### src/rtl/fetch_pkg.sv
// Shared types and constants for the instruction-fetch sequencer.
package fetch_pkg;

    localparam logic [31:0] NOP_INSTR              = 32'h00000013;
    localparam logic [3:0]  EXC_INSTR_MISALIGNED   = 4'd0;
    localparam logic [3:0]  EXC_INSTR_ACCESS_FAULT = 4'd1;

    localparam int PC_W    = 64;
    localparam int INSTR_W = 32;
    localparam int CODE_W  = 4;
    localparam int TVAL_W  = 64;
    localparam int ENTRY_W = PC_W + INSTR_W + 1 + CODE_W + TVAL_W;

    typedef enum logic {
        ST_FETCH = 1'b0,
        ST_FAULT = 1'b1
    } state_e;

    typedef struct packed {
        logic [PC_W-1:0]    pc;
        logic [INSTR_W-1:0] instr;
        logic               exc_en;
        logic [CODE_W-1:0]  exc_code;
        logic [TVAL_W-1:0]  exc_val;
    } entry_t;

endpackage

### src/rtl/fetch_fifo.sv
// Small synchronous FIFO with flush; a push into a full FIFO is accepted
// when a pop happens in the same cycle. Flush overrides push and pop.
module fetch_fifo #(
    parameter int DEPTH = 2,
    parameter int WIDTH = 8
) (
    input  logic             clk,
    input  logic             rst,
    input  logic             flush,
    input  logic             push,
    input  logic             pop,
    input  logic [WIDTH-1:0] din,
    output logic [WIDTH-1:0] dout,
    output logic             full,
    output logic             empty
);

    localparam int PTR_W = (DEPTH > 1) ? $clog2(DEPTH) : 1;
    localparam int CNT_W = $clog2(DEPTH) + 1;

    logic [WIDTH-1:0] mem_q [DEPTH];
    logic [PTR_W-1:0] wr_ptr_q, wr_ptr_d;
    logic [PTR_W-1:0] rd_ptr_q, rd_ptr_d;
    logic [CNT_W-1:0] count_q, count_d;
    logic             push_ok, pop_ok;

    always_comb begin
        empty    = (count_q == '0);
        full     = (count_q == CNT_W'(DEPTH));
        pop_ok   = pop && !empty;
        push_ok  = push && (!full || pop_ok);
        wr_ptr_d = wr_ptr_q;
        rd_ptr_d = rd_ptr_q;
        count_d  = count_q;
        if (flush) begin
            wr_ptr_d = '0;
            rd_ptr_d = '0;
            count_d  = '0;
        end else begin
            // Pointers wrap naturally because DEPTH is a power of two.
            if (push_ok) wr_ptr_d = wr_ptr_q + 1'b1;
            if (pop_ok)  rd_ptr_d = rd_ptr_q + 1'b1;
            if (push_ok && !pop_ok)      count_d = count_q + 1'b1;
            else if (pop_ok && !push_ok) count_d = count_q - 1'b1;
        end
    end

    always_ff @(posedge clk or posedge rst) begin
        if (rst) begin
            wr_ptr_q <= '0;
            rd_ptr_q <= '0;
            count_q  <= '0;
        end else begin
            wr_ptr_q <= wr_ptr_d;
            rd_ptr_q <= rd_ptr_d;
            count_q  <= count_d;
        end
    end

    always_ff @(posedge clk) begin
        if (!flush && push_ok) mem_q[wr_ptr_q] <= din;
    end

    assign dout = mem_q[rd_ptr_q];

endmodule

### src/rtl/fetch_ctrl.sv
// Instruction-fetch sequencer: owns the fetch PC, buffers {pc, instr, exc}
// entries for decode, and parks after a fault until the next redirect.
module fetch_ctrl
    import fetch_pkg::*;
#(
    parameter logic [63:0] RESET_PC   = 64'h0000_0000_0000_0000,
    parameter int          FIFO_DEPTH = 2
) (
    input  logic        clk,
    input  logic        rst,
    input  logic        fetch_en,
    input  logic        redirect_en,
    input  logic [63:0] redirect_pc,
    output logic [63:0] imem_pc_addr,
    input  logic [31:0] imem_instruction,
    input  logic        imem_exc_en,
    input  logic [3:0]  imem_exc_code,
    input  logic [63:0] imem_exc_val,
    output logic        out_valid,
    input  logic        out_ready,
    output logic [63:0] out_pc,
    output logic [31:0] out_instr,
    output logic        out_exc_en,
    output logic [3:0]  out_exc_code,
    output logic [63:0] out_exc_val
);

    logic [63:0] pc_q, pc_d;
    state_e      state_q, state_d;
    logic        misalign_q, misalign_d;
    logic        push, pop;
    logic        fifo_full, fifo_empty;
    entry_t      push_entry, head_entry, shown_entry;

    always_comb begin
        pc_d       = pc_q;
        state_d    = state_q;
        misalign_d = misalign_q;
        push       = 1'b0;
        push_entry = '0;
        pop        = !fifo_empty && out_ready;
        if (redirect_en) begin
            pc_d       = redirect_pc;
            state_d    = ST_FETCH;
            misalign_d = |redirect_pc[1:0];
        end else if (fetch_en && state_q == ST_FETCH && (!fifo_full || pop)) begin
            push = 1'b1;
            // A misaligned target is reported without looking at imem.
            if (misalign_q) begin
                push_entry = '{pc_q, NOP_INSTR, 1'b1, EXC_INSTR_MISALIGNED, pc_q};
                state_d    = ST_FAULT;
                misalign_d = 1'b0;
            end else if (imem_exc_en) begin
                push_entry = '{pc_q, NOP_INSTR, 1'b1, imem_exc_code, imem_exc_val};
                state_d    = ST_FAULT;
            end else begin
                push_entry = '{pc_q, imem_instruction, 1'b0, 4'd0, 64'd0};
                pc_d       = pc_q + 64'd4;
            end
        end
    end

    always_ff @(posedge clk or posedge rst) begin
        if (rst) begin
            pc_q       <= RESET_PC;
            state_q    <= ST_FETCH;
            misalign_q <= 1'b0;
        end else begin
            pc_q       <= pc_d;
            state_q    <= state_d;
            misalign_q <= misalign_d;
        end
    end

    fetch_fifo #(
        .DEPTH (FIFO_DEPTH),
        .WIDTH (ENTRY_W)
    ) u_fifo (
        .clk   (clk),
        .rst   (rst),
        .flush (redirect_en),
        .push  (push),
        .pop   (pop),
        .din   (push_entry),
        .dout  (head_entry),
        .full  (fifo_full),
        .empty (fifo_empty)
    );

    // Storage is not reset, so an empty FIFO presents all-zero fields.
    assign shown_entry  = fifo_empty ? '0 : head_entry;
    assign out_valid    = !fifo_empty;
    assign out_pc       = shown_entry.pc;
    assign out_instr    = shown_entry.instr;
    assign out_exc_en   = shown_entry.exc_en;
    assign out_exc_code = shown_entry.exc_code;
    assign out_exc_val  = shown_entry.exc_val;
    assign imem_pc_addr = pc_q;

endmodule

### config.mk
export PLATFORM = ihp-sg13g2
export DESIGN_NAME = fetch_ctrl
export DESIGN_NICKNAME = d
export VERILOG_FILES = /design/src/rtl/fetch_pkg.sv /design/src/rtl/fetch_fifo.sv /design/src/rtl/fetch_ctrl.sv
export SDC_FILE = /design/constraint.sdc
export NUM_CORES = 1
export LEC_CHECK = 0
export BUFFER_PORTS_ARGS = -buffer_cell sg13g2_buf_1
export CORE_MARGIN = 20
export CORE_UTILIZATION = 55
export CTS_CLUSTER_DIAMETER = 30
export CTS_CLUSTER_SIZE = 4
export DETAILED_ROUTE_END_ITERATION = 8
export PLACE_DENSITY_LB_ADDON = 0.2
export SYNTH_ARGS = -nofsm -noshare
export SYNTH_HDL_FRONTEND = slang
export SYNTH_SLANG_ARGS = --single-unit
### constraint.sdc
create_clock -name clk -period 2.65 [get_ports clk]
set_input_delay 0.53 -clock clk [delete_from_list [all_inputs] [get_ports clk]]
set_output_delay 0.53 -clock clk [all_outputs]
set_load 0.02 [all_outputs]
## Word-level counts from Yosys, hierarchy flattened

Memory sizes are Yosys's and may differ from the RTL's.
Cells that the tools add are included.

| storage, ports and cells | value |
|---|---|
| register bits after elaboration | 70 |
| bits in writable memories | 330 |
| input bits | 170 |
| memories | 1 |

| operators by class | value |
|---|---|
| add/subtract/negate cells | 5 |
| equal/unequal tests | 3 |
| muxes and demuxes | 26 |
| bitwise logic cells | 1 |
| reduce and logical (&&, ||, !) cells | 24 |

Memories:

| memory | words | width | read ports | clocked after memory_dff | write ports | RTL line | source |
|---|---|---|---|---|---|---|---|
| u_fifo.mem_q | 2 | 165 | 1 | 0 | 1 | fetch_fifo.sv:21 | `logic [WIDTH-1:0] mem_q [DEPTH];` |

Operators by type and width:

| cell | count |
|---|---|
| $mux W165 | 3 |
| $mux W64 | 4 |
| $mux W101 | 2 |
| $add A64 B3 Y64 const B | 1 |
| $mux W1 | 14 |
| $logic_and A1 B1 Y1 | 8 |
| $mux W2 | 3 |
| $reduce_bool A2 Y1 | 3 |
| $reduce_bool A3 Y1 | 2 |
| $logic_not A1 Y1 | 5 |
| $ne A2 B2 Y1 const B | 2 |
| $reduce_and A3 Y1 | 1 |
| $add A1 B1 Y1 const B | 2 |
| $add A2 B1 Y2 const B | 1 |
| $eq A2 B2 Y1 const B | 1 |
| $logic_not A2 Y1 | 1 |
| $logic_or A1 B1 Y1 | 2 |
| $reduce_and A2 Y1 | 1 |
| $reduce_or A2 Y1 | 1 |
| $sub A2 B1 Y2 const B | 1 |
| $not A1 Y1 | 1 |

## Longest topological paths before layout

Gate-level depths: netlist (run 1).

| depth | value |
|---|---|
| depth in word-level cells | 13 |
| mapped depth | 12 |
| mapped depth without buffers | 6 |

## By module

Synthesis (run 1) repeated with hierarchy kept, for this count alone.

| second synthesis, totals | value |
|---|---|
| cell total of the unflattened synthesis | 1840 |
| area total of the unflattened synthesis | 38413.6 um^2 |

By module, submodules not included:

| module | instances | cells an instance | area an instance (um^2) | sequential area each (um^2) |
|---|---|---|---|---|
| fetch_fifo | 1 | 916 | 27366.6 | 16362.3 |
| fetch_ctrl | 1 | 924 | 11047.0 | 3233.3 |

## Worst setup path before layout (run 1)

OpenSTA, ideal clock, no wires.

| path | value |
|---|---|
| kind | input to register |
| start | input port imem_exc_en |
| end | register pc_q[48], in the netlist imem_pc_addr[48] |
| setup time | 0.117 ns |
| data arrival time | 1.572 ns |
| setup slack | 0.960 ns |
| cell stages on the path | 9 |
| path buffers | 3 |
| cell sequence | nor2_2 > nand4_1 > buf_4 > or4_1 > buf_8 > buf_16 > nor4_2 > xor2_1 > mux2_1 |

| between the ends | value |
|---|---|
| cells in the longest elaborated chain, start to end | 2 |

Ends and longest elaborated chain:

| what | RTL line | source |
|---|---|---|
| from (decl) | fetch_ctrl.sv:16 | `input logic imem_exc_en,` |
| $ne A2 B2 Y1 (no source line) | n/a |  |
| $reduce_and A3 Y1 (no source line) | n/a |  |
| to (signal assigned) | fetch_ctrl.sv:69 | `pc_q <= pc_d;` |
| to (decl) | fetch_ctrl.sv:28 | `logic [63:0] pc_q, pc_d;` |

Every way passes these cells.
A chain may end at the register's enable or synchronous reset.

## Worst setup path after layout (run 1)

| path | value |
|---|---|
| start | register u_fifo.rd_ptr_q |
| end | output port out_instr[13] |

| between the ends | value |
|---|---|
| cells in the longest elaborated chain, start to end | 2 |

Ends and longest elaborated chain:

| what | RTL line | source |
|---|---|---|
| from (decl) | fetch_fifo.sv:23 | `logic [PTR_W-1:0] rd_ptr_q, rd_ptr_d;` |
| from (signal assigned) | fetch_fifo.sv:55 | `rd_ptr_q <= rd_ptr_d;` |
| $mem_v2 Z2 W165 | n/a |  |
| $mux W165 | fetch_ctrl.sv:91 | `assign shown_entry = fifo_empty ? '0 : head_entry;` |
| to (decl) | fetch_ctrl.sv:22 | `output logic [31:0] out_instr,` |

Every way passes these cells.

==> flow_summary.ini, run 1 <==
[outcome]
outcome = finished, violations left
violations = max-fanout violations

[yosys]
post_synth_mux_area_share_pct = 5.93
synth_comb_area_leader = simple AND/OR/NAND/NOR gates
synth.top_cell.area_share_pct = 53.8
yosys.area_share.simple_pct = 17.8
ys_seq_area_share_pct = 53.8
synthDistinctLibCells = 37
ys_ff_latch = 400
netlist_area_um2 = 36400
synth_xor_area_share_pct = 2.55
synth.largest_area_cell = dfrbpq_1
yosys-top-cells-area = dfrbpq_1 54%, nand2_1 9.9%, o21ai_1 6.9%
syn_avg_cell_area_um2 = 17.0
synth_compound_area_share_pct = 13.1
postSynthCellCount = 2138
yosysWarnings = 1

[global_route]
grt_pass1_vias = 18100
grt_usage_pct = 12.8
grt_overflow = 0
grt_max_degree = 17
grt_first_pass_wirelength_mm = 133
antenna_found_initial = 0

[critical_path]
cp_max_fo = 8
critPathKind = reg -> out
cp.required_ps = 2120
r2r-end = imem_pc_addr[28]
worstSetupStartpoint = u_fifo.rd_ptr_q
cp.arrival_ps = 1720
reg2reg_from = imem_pc_addr[15]
crit_path_end = out_instr[13]
endpoint_kind = output pin
r2r_cells = 8
cp-start-kind = register
reg2reg_slack_ps = 600

[final_layout]
area_growth_pct = 34.7
diodes = 0
final_common_cell = buf_1
multiInputGateArea_um2 = 14400
drive_gt1_share_pct = 7.74
nets = 3243
fillers = 2712
final_cell_mix = 648 x buf_1, 498 x nand2_1, 400 x dfrbpq_1
utilization_pct = 75.5
register_area_um2 = 19600
finalNonFillerCells = 3139

[job]
cap_violations = 0

[placement]
portBuffers = 399
hpwl_mm = 67.2
dp.cells = 2898
gp_congestion = 0.586

[clocking]
numCtsBuffers = 173
path_clk_slew_ps = 20
cts_root_buf = buf_8
cts.path.max_buffers = 4
insertion_delay_ps = 480
htreeDepth = 5
cts_resized = 0
cts_hold_buf = 0
cts_sinks = 400
postCtsSetupRepairBufs = 0
cts_tree = done

[sta]
fin_crit_sh_pct = 85.0
max_clock_freq_mhz = 444
finClkSkew_ps = 9.22
slew_violations = 0
rsz0062_at_grt = false
setup_violations = 0
worst_pin_slew_ps = 443
finalHoldViolCount = 0
finalSetupTns_ps = 0
slew_headroom_pct = 82.3
holdWs_ps = 211
min_period_ps = 2250
fanout_violations = 1

[die]
num_rows = 67
die_w_um = 297
core_area_um2 = 65000
die_h_um = 297
taps = 0
dieArea_um2 = 88500
initial_utilization_pct = 56.0
num_io_pins = 400

[detailed_routing]
ant_nets = 0
drc_errors = 0
vias = 17900
viasPerCell = 5.71
first_iter_violations = 1136
wl_per_cell_um = 28.3
wirelength_mm = 89.0
dr.pass1.iters = 5

[power_and_ir_drop]
fin_total_pwr_w = 0.0237
power.density_nw_per_um2 = 484
p_leak_nw = 1390
peakVddDrop_mv = 14.4

[min_path]
hold_path_class = in -> reg
## layout make-up
type	instances	share of cell area [%]
Clock inverter	64	0.799
Clock buffer	177	14.9
Inverter	16	0.177
Tie cell	330	4.88
Multi-Input combinational cell	1483	29.2
Timing Repair Buffer	669	10.1
Sequential cell	400	39.9
## cells in the mapped netlist (all sizes together)
cell           n
nor2          27
buf          237
nand4          9
nand2        500
nor3          21
and4           9
or3            2
xor2          24
and2           5
a22oi         65
mux2         119
dfrbpq       400
nor2b          2
a21oi        168
xnor2         40
and3           3
inv           16
a221oi         1
or2            3
o21ai        276
or4            2
tiehi          1
a21o           1
nand3         20
nor4          19
nand2b       167
dlygate4sd2    1
## power breakdown
group / internal (W) / switching (W) / total, W
Sequential: 0.00960 / 0.000473 / 0.0101
Combinational: 0.000795 / 0.00102 / 0.00182
Clock: 0.00886 / 0.00298 / 0.0118
## routing by layer
layer | share of wire [%] | wire (um) | track usage, % | vias to the layer above
Metal3 | 43 | 38200 | 19.8 | 521
Metal1 | - | - | - | 9089
Metal5 | 0.039 | 35 | 0 | -
Metal4 | 4.5 | 3990 | 0.424 | 6
Metal2 | 53 | 46700 | 32.4 | 8292
## stage by stage
stage | area, um^2 | setup slack, ps
6_report | 49100 | 397
5_1_grt | 49100 | 227
4_1_cts | 49100 | 353
3_5_place_dp | 41400 | 484
3_3_place_gp | 41400 | 546
2_1_floorplan | 38800 | 691
## worst max-delay path, stage by stage (launching register included)
cell and delay (ps):
dfrbpq_1 190, buf_2 170, buf_1 190, buf_1 190, buf_1 160, nand2_1 80, a21oi_1 100, buf_1 160
## worst min-delay path by stage
stage | start | to | slack [ps] | depth (start not counted)
floorplan | u_fifo.mem_q[1][0] | u_fifo.mem_q[1][0] | 260 | 2
global placement | u_fifo.mem_q[0][29] | u_fifo.mem_q[0][29] | 270 | 2
detailed placement | u_fifo.mem_q[1][90] | u_fifo.mem_q[1][90] | 280 | 2
CTS | redirect_pc[8] | imem_pc_addr[8] | 170 | 3
global route | redirect_pc[18] | imem_pc_addr[18] | 160 | 3
finish | redirect_pc[18] | imem_pc_addr[18] | 210 | 3
## cells by family after synthesis
kind of cell	Yosys count
mux	119
flops	400
simple gates	789
xor+xnor	64
buf+inv	254
compound gates	511
other cells	1
## sequential cells by signal, summed over array words and instances (netlist names)
signal and count:
misalign_q 1, imem_pc_addr 64, u_fifo.wr_ptr_q 1, state_q 1
u_fifo.count_q 2, u_fifo.rd_ptr_q 1, u_fifo.mem_q 330
No activity file was read; power rests on OpenSTA's default activity.
==> run 2, diff against run 1 <==
--- a/config.mk
+++ b/config.mk
@@ -14,4 +14,5 @@
 export PLACE_DENSITY_LB_ADDON = 0.2
 export SYNTH_ARGS = -nofsm -noshare
 export SYNTH_HDL_FRONTEND = slang
+export SYNTH_HIERARCHICAL = 1
 export SYNTH_SLANG_ARGS = --single-unit
==> run 2 against run 1 <==
Net effect: the run still ends with max-fanout violations unresolved; die area is 4.7% higher; hold slack worse by 2.1 ps; count of clock-buffer cells in the layout stayed put; synthesized cell count is 14% lower; core utilization is 2.2 points lower; clock power hardly changed; total power is 6.0% lower; cell count is 8.9% lower; critical path depth is 1 lower; non-clock buffer count is 60 lower; critical path type unchanged; largest power group unchanged.
==> flow_summary.ini, run 2 <==
[critical_path]
cp.required_ps = 2120
cp.arrival_ps = 1910
slowest_delay_ps = 340
critPathKind = reg -> out
critical_path.n_buffers_inverters = 4
worstSetupStartpoint = u_fifo/rd_ptr_q
endpoint_kind = output pin
reg2reg_slack_ps = 460
path_common_cell = buf_1
cp-start-kind = register
crit_path_end = out_pc[37]
critPathTopFamily = buffers and inverters
r2r-end = imem_pc_addr[54]
critical_path.slowest_cell = dfrbpq_1
cp_max_fo = 8
cp.depth = 6
reg2reg_from = imem_pc_addr[7]
r2r_cells = 6
crit_chain = buf_1, buf_1, buf_1, mux2_1, nor2b_1, buf_1

[die]
core_area_um2 = 68900
die_h_um = 304
num_io_pins = 400
dieArea_um2 = 92600
num_rows = 69
initial_utilization_pct = 55.8
die_w_um = 304
taps = 0

[global_route]
grt_usage_pct = 12.6
grt_pass1_vias = 17500
grt_overflow = 0
antenna_found_initial = 0
grt_first_pass_wirelength_mm = 135
grt_max_degree = 17

[final_layout]
utilization_pct = 73.2
fillers = 2894
area_growth_pct = 31.3
largest_reg_flops = 330
finalNonFillerCells = 2859
multiInputGateArea_um2 = 15700
diodes = 0
nets = 2965
register_area_um2 = 19600
final_common_cell = buf_1
finalInstanceArea_um2 = 50400
final_cell_mix = 584 x buf_1, 499 x mux2_1, 400 x dfrbpq_1
largest-register = u_fifo/mem_q
drive_gt1_share_pct = 8.29

[yosys]
synth_ff_type = dfrbpq_1
synth.top_cell.area_share_pct = 51.0
ys_seq_area_share_pct = 51.0
netlist_area_um2 = 38400
yosysWarnings = 4
yosys-top-cells-area = dfrbpq_1 51%, mux2_1 24%, nor2b_1 4.0%
synthDistinctLibCells = 36
synth.largest_area_cell = dfrbpq_1
ys_ff_latch = 400
postSynthCellCount = 1840
yosysMostFrequentCell = mux2_1
yosys-top-cells-count = 499 x mux2_1, 400 x dfrbpq_1, 171 x nor2b_1, 92 x and2_1, 89 x buf_1
syn_avg_cell_area_um2 = 20.9

[detailed_routing]
drc_errors = 0
dr.pass1.iters = 5
wirelength_mm = 91.6
ant_nets = 0
viasPerCell = 5.76
wl_per_cell_um = 32.0
first_iter_violations = 908
vias = 16500

[sta]
max_clock_freq_mhz = 410
fanout_violations = 1
slew_headroom_pct = 80.6
holdWs_ps = 209
fin_crit_sh_pct = 92.0
worst_pin_slew_ps = 486
slew_violations = 0
rsz0062_at_grt = false
setup_violations = 0
finalSetupTns_ps = 0
finalHoldViolCount = 0
min_period_ps = 2440
finClkSkew_ps = 8.51

[power_and_ir_drop]
power.density_nw_per_um2 = 442
p_leak_nw = 1570
peakVddDrop_mv = 8.58

[placement]
portBuffers = 399
placed_area_um2 = 42700
gp_congestion = 0.601
dp.cells = 2618
hpwl_mm = 70.5

[clocking]
cts_tree = done
postCtsSetupRepairBufs = 0
path_clk_slew_ps = 20
insertion_delay_ps = 480
numCtsBuffers = 175
cts_sinks = 400
htreeDepth = 5
cts_hold_buf = 0
cts_root_buf = buf_8
cts_resized = 0
cts.path.max_buffers = 4

[min_path]
hold_path_class = in -> reg

[job]
cap_violations = 0

[outcome]
outcome = finished, violations left
violations = max-fanout violations
-- run 2: worst min path at each step --
stage / from / end / slack, ps / cells after the start
after floorplan: state_q / state_q / 290 / 1
after global placement: u_fifo/mem_q[0][148] / u_fifo/mem_q[0][148] / 310 / 1
after detailed placement: u_fifo/mem_q[0][119] / u_fifo/mem_q[0][119] / 310 / 1
after CTS: redirect_pc[2] / imem_pc_addr[2] / 160 / 3
after global routing: redirect_pc[2] / imem_pc_addr[2] / 170 / 3
final: redirect_pc[2] / imem_pc_addr[2] / 210 / 3
-- run 2: layer usage --
layer / global-route usage (%) / wire length [um] / up-vias
Metal5: 0 / 24 / -
Metal2: 31.4 / 48700 / 7744
Metal3: 19.8 / 39800 / 429
Metal4: 0.528 / 3020 / 6
Metal1: - / - / 8296
-- run 2: power by group --
part	switching, W	total (W)	internal (W)
Combinational	0.000680	0.00134	0.000664
Clock	0.00301	0.0119	0.00886
Sequential	0.000269	0.00908	0.00882
-- run 2: through the flow --
stage / power [W] / setup slack [ps]
4_1_cts: 0.0223 / 42.9
2_1_floorplan: 0.0100 / 610
5_1_grt: 0.0228 / 27.6
3_5_place_dp: 0.0104 / 363
6_report: 0.0223 / 211
3_3_place_gp: 0.0104 / 415
-- run 2: cell type report --
cell class                      count  area share [%]
Sequential cell                   400            38.9
Inverter                           88           0.950
Timing Repair Buffer              609            8.96
Clock inverter                     64           0.791
Clock buffer                      177            14.5
Multi-Input combinational cell   1191            31.2
Tie cell                          330            4.75
-- run 2: cells by family after synthesis --
logic type             synth area share [%]
multiplexers                           23.6
AND/OR/NAND/NOR                        11.5
flip-flops                             51.0
buffers and inverters                  8.01
AO/OA/AOI/OAI                          4.04
XOR/XNOR                               1.89
other                                0.0189
-- run 2: worst min-delay path, delay by kind of cell --
family	cells	cell delay, ps
buf+inv	1	50
compound gates	1	40
simple gates	1	40
==> run 3, diff against run 2 <==
==> constraint.sdc (replaced) <==
create_clock -name clk -period 2.65 [get_ports clk]
set_input_delay 0.53 -clock clk [delete_from_list [all_inputs] [get_ports clk]]
set_output_delay 0.53 -clock clk [all_outputs]
set_load 0.1 [all_outputs]
==> run 3 against run 2 <==
Net effect: the flow still finishes with violations (max-fanout violations); cell count is essentially flat; sequential share of layout area fell by 0.46 points; critical path depth down 1; clock power is essentially flat; via count decreased by 0.86%; critical endpoint is now out_exc_val[58]; largest cell class unchanged; largest power group unchanged.
==> flow_summary.ini, run 3 (synthesized netlist as in run 2, its figures left out) <==
[detailed_routing]
dr.pass1.iters = 5
wirelength_mm = 91.6
drt-metal2-wl_mm = 48.8
vias = 16300
wl_metal4_mm = 3.38
ant_nets = 0
drc_errors = 0
wl_per_cell_um = 32.0
wl_metal3_mm = 39.4
first_iter_violations = 1004
viasPerCell = 5.71

[global_route]
grt-busiest-layer = Metal2
grt_overflow = 0
antenna_found_initial = 0
use_metal2_pct = 31.8
grt_pass1_vias = 17400
metal4_usage_pct = 0.523
grt_first_pass_wirelength_mm = 135
metal3_usage_pct = 19.6
grt_max_degree = 17
grt_usage_pct = 12.6

[critical_path]
critical_path.slowest_cell = buf_1
critPathKind = reg -> out
cp-start-kind = register
crit_chain = buf_1, buf_1, mux2_1, nor2b_1, buf_1
cp_max_fo = 8
critPathTopFamily = buffers and inverters
path_common_cell = buf_1
endpoint_kind = output pin
cp.required_ps = 2120
cp.arrival_ps = 1970
slowest_delay_ps = 350
critical_path.n_buffers_inverters = 3

[sta]
setup_violations = 0
holdWs_ps = 211
min_period_ps = 2500
slew_headroom_pct = 80.1
fin_crit_sh_pct = 94.2
rsz0062_at_grt = true
finClkSkew_ps = 11.6
finalHoldViolCount = 0
fanout_violations = 1
worst_pin_slew_ps = 500
max_clock_freq_mhz = 401
slew_violations = 0

[final_layout]
nets = 2965
drive_gt1_share_pct = 12.6
finalInstanceArea_um2 = 51000
largest_reg_flops = 330
final_cell_mix = 499 x mux2_1, 457 x buf_1, 400 x dfrbpq_1
diodes = 0
largest-register = u_fifo/mem_q
finalNonFillerCells = 2860
area_growth_pct = 32.9
final_common_cell = mux2_1

[clocking]
insertion_delay_ps = 490
cts_root_buf = buf_8
htreeDepth = 5
cts_sinks = 400
postCtsSetupRepairBufs = 0
cts.path.max_buffers = 4
numCtsBuffers = 175
path_clk_slew_ps = 20
cts_tree = done
cts_hold_buf = 0

[placement]
dp.cells = 2618
hpwl_mm = 70.6
portBuffers = 399
gp_congestion = 0.601
placed_area_um2 = 43300

[min_path]
hold_path_class = in -> reg

[power_and_ir_drop]
power.density_nw_per_um2 = 445
peakVddDrop_mv = 13.1
p_leak_nw = 1540

[die]
initial_utilization_pct = 55.8
core_area_um2 = 68900
num_io_pins = 400
dieArea_um2 = 92600
die_h_um = 304
num_rows = 69
die_w_um = 304
taps = 0

[job]
cap_violations = 0

[outcome]
outcome = finished, violations left
violations = max-fanout violations
-- run 3: cell count changes in the layout (fill, tap and decap cells not counted) --
cell / change
buf_1: -127
buf_2: +83
buf_4: +29
buf_8: +15
inv_1: +5
inv_2: -4
-- run 3: final timing paths --
check / startpoint / to / depth (start not counted) / slack [ps]
setup / recovery: u_fifo/rd_ptr_q / out_exc_val[58] / 5 / 150
hold / removal: redirect_pc[42] / imem_pc_addr[42] / 3 / 210
setup reg to reg: imem_pc_addr[6] / imem_pc_addr[54] / 6 / 430
hold reg to reg: state_q / state_q / 1 / 310
max in group asynchronous: rst / imem_pc_addr[48] / 4 / 1600
min in group asynchronous: rst / u_fifo/rd_ptr_q / 2 / 380
-- run 3: area by class of cell --
| type | instances | area [um^2] |
|---|---|---|
| multi-input cells | 1191 | 15700 |
| clock buffers | 177 | 7310 |
| clock inverters | 65 | 397 |
| repair buffers | 609 | 5130 |
| fillers | 2884 | 17800 |
| inverters | 88 | 479 |
| tie cells | 330 | 2400 |
| flip-flops and latches | 400 | 19600 |
-- run 3: routing by layer --
metal	share of wire [%]	up-vias
Metal1	-	8325
Metal2	53	7565
Metal5	0.028	-
Metal3	43	439
Metal4	3.7	5
-- run 3: worst register-to-register path, stage delays in order, from the launching register on --
cell      delay (ps)
dfrbpq_1         300
nand4_1          290
nor4_2           470
nand4_1          460
nor4_1           350
xnor2_1          160
o21ai_1           70
-- run 3: timing repair --
item,in CTS,in global routing
endpoints found under the setup margin,0,39
gates resized for setup,0,31
hold endpoints to repair,0,0
-- run 3: through the flow --
| step | TNS, ps | utilization (%) | worst slack, ps | power [W] |
|---|---|---|---|---|
| floorplan | 0 | - | 610 | 0.0104 |
| global placement | 0 | 62.9 | 387 | 0.0108 |
| detailed placement | 0 | 62.9 | 340 | 0.0109 |
| CTS | 0 | 74.0 | 40.0 | 0.0227 |
| global route | -0.711 | 74.1 | -0.711 | 0.0232 |
| finish | 0 | 74.1 | 154 | 0.0227 |
-- run 3: where the power goes --
part	internal (W)	switching [W]
clock	0.00886	0.00300
sequential	0.00882	0.000271
combinational	0.000685	0.00110
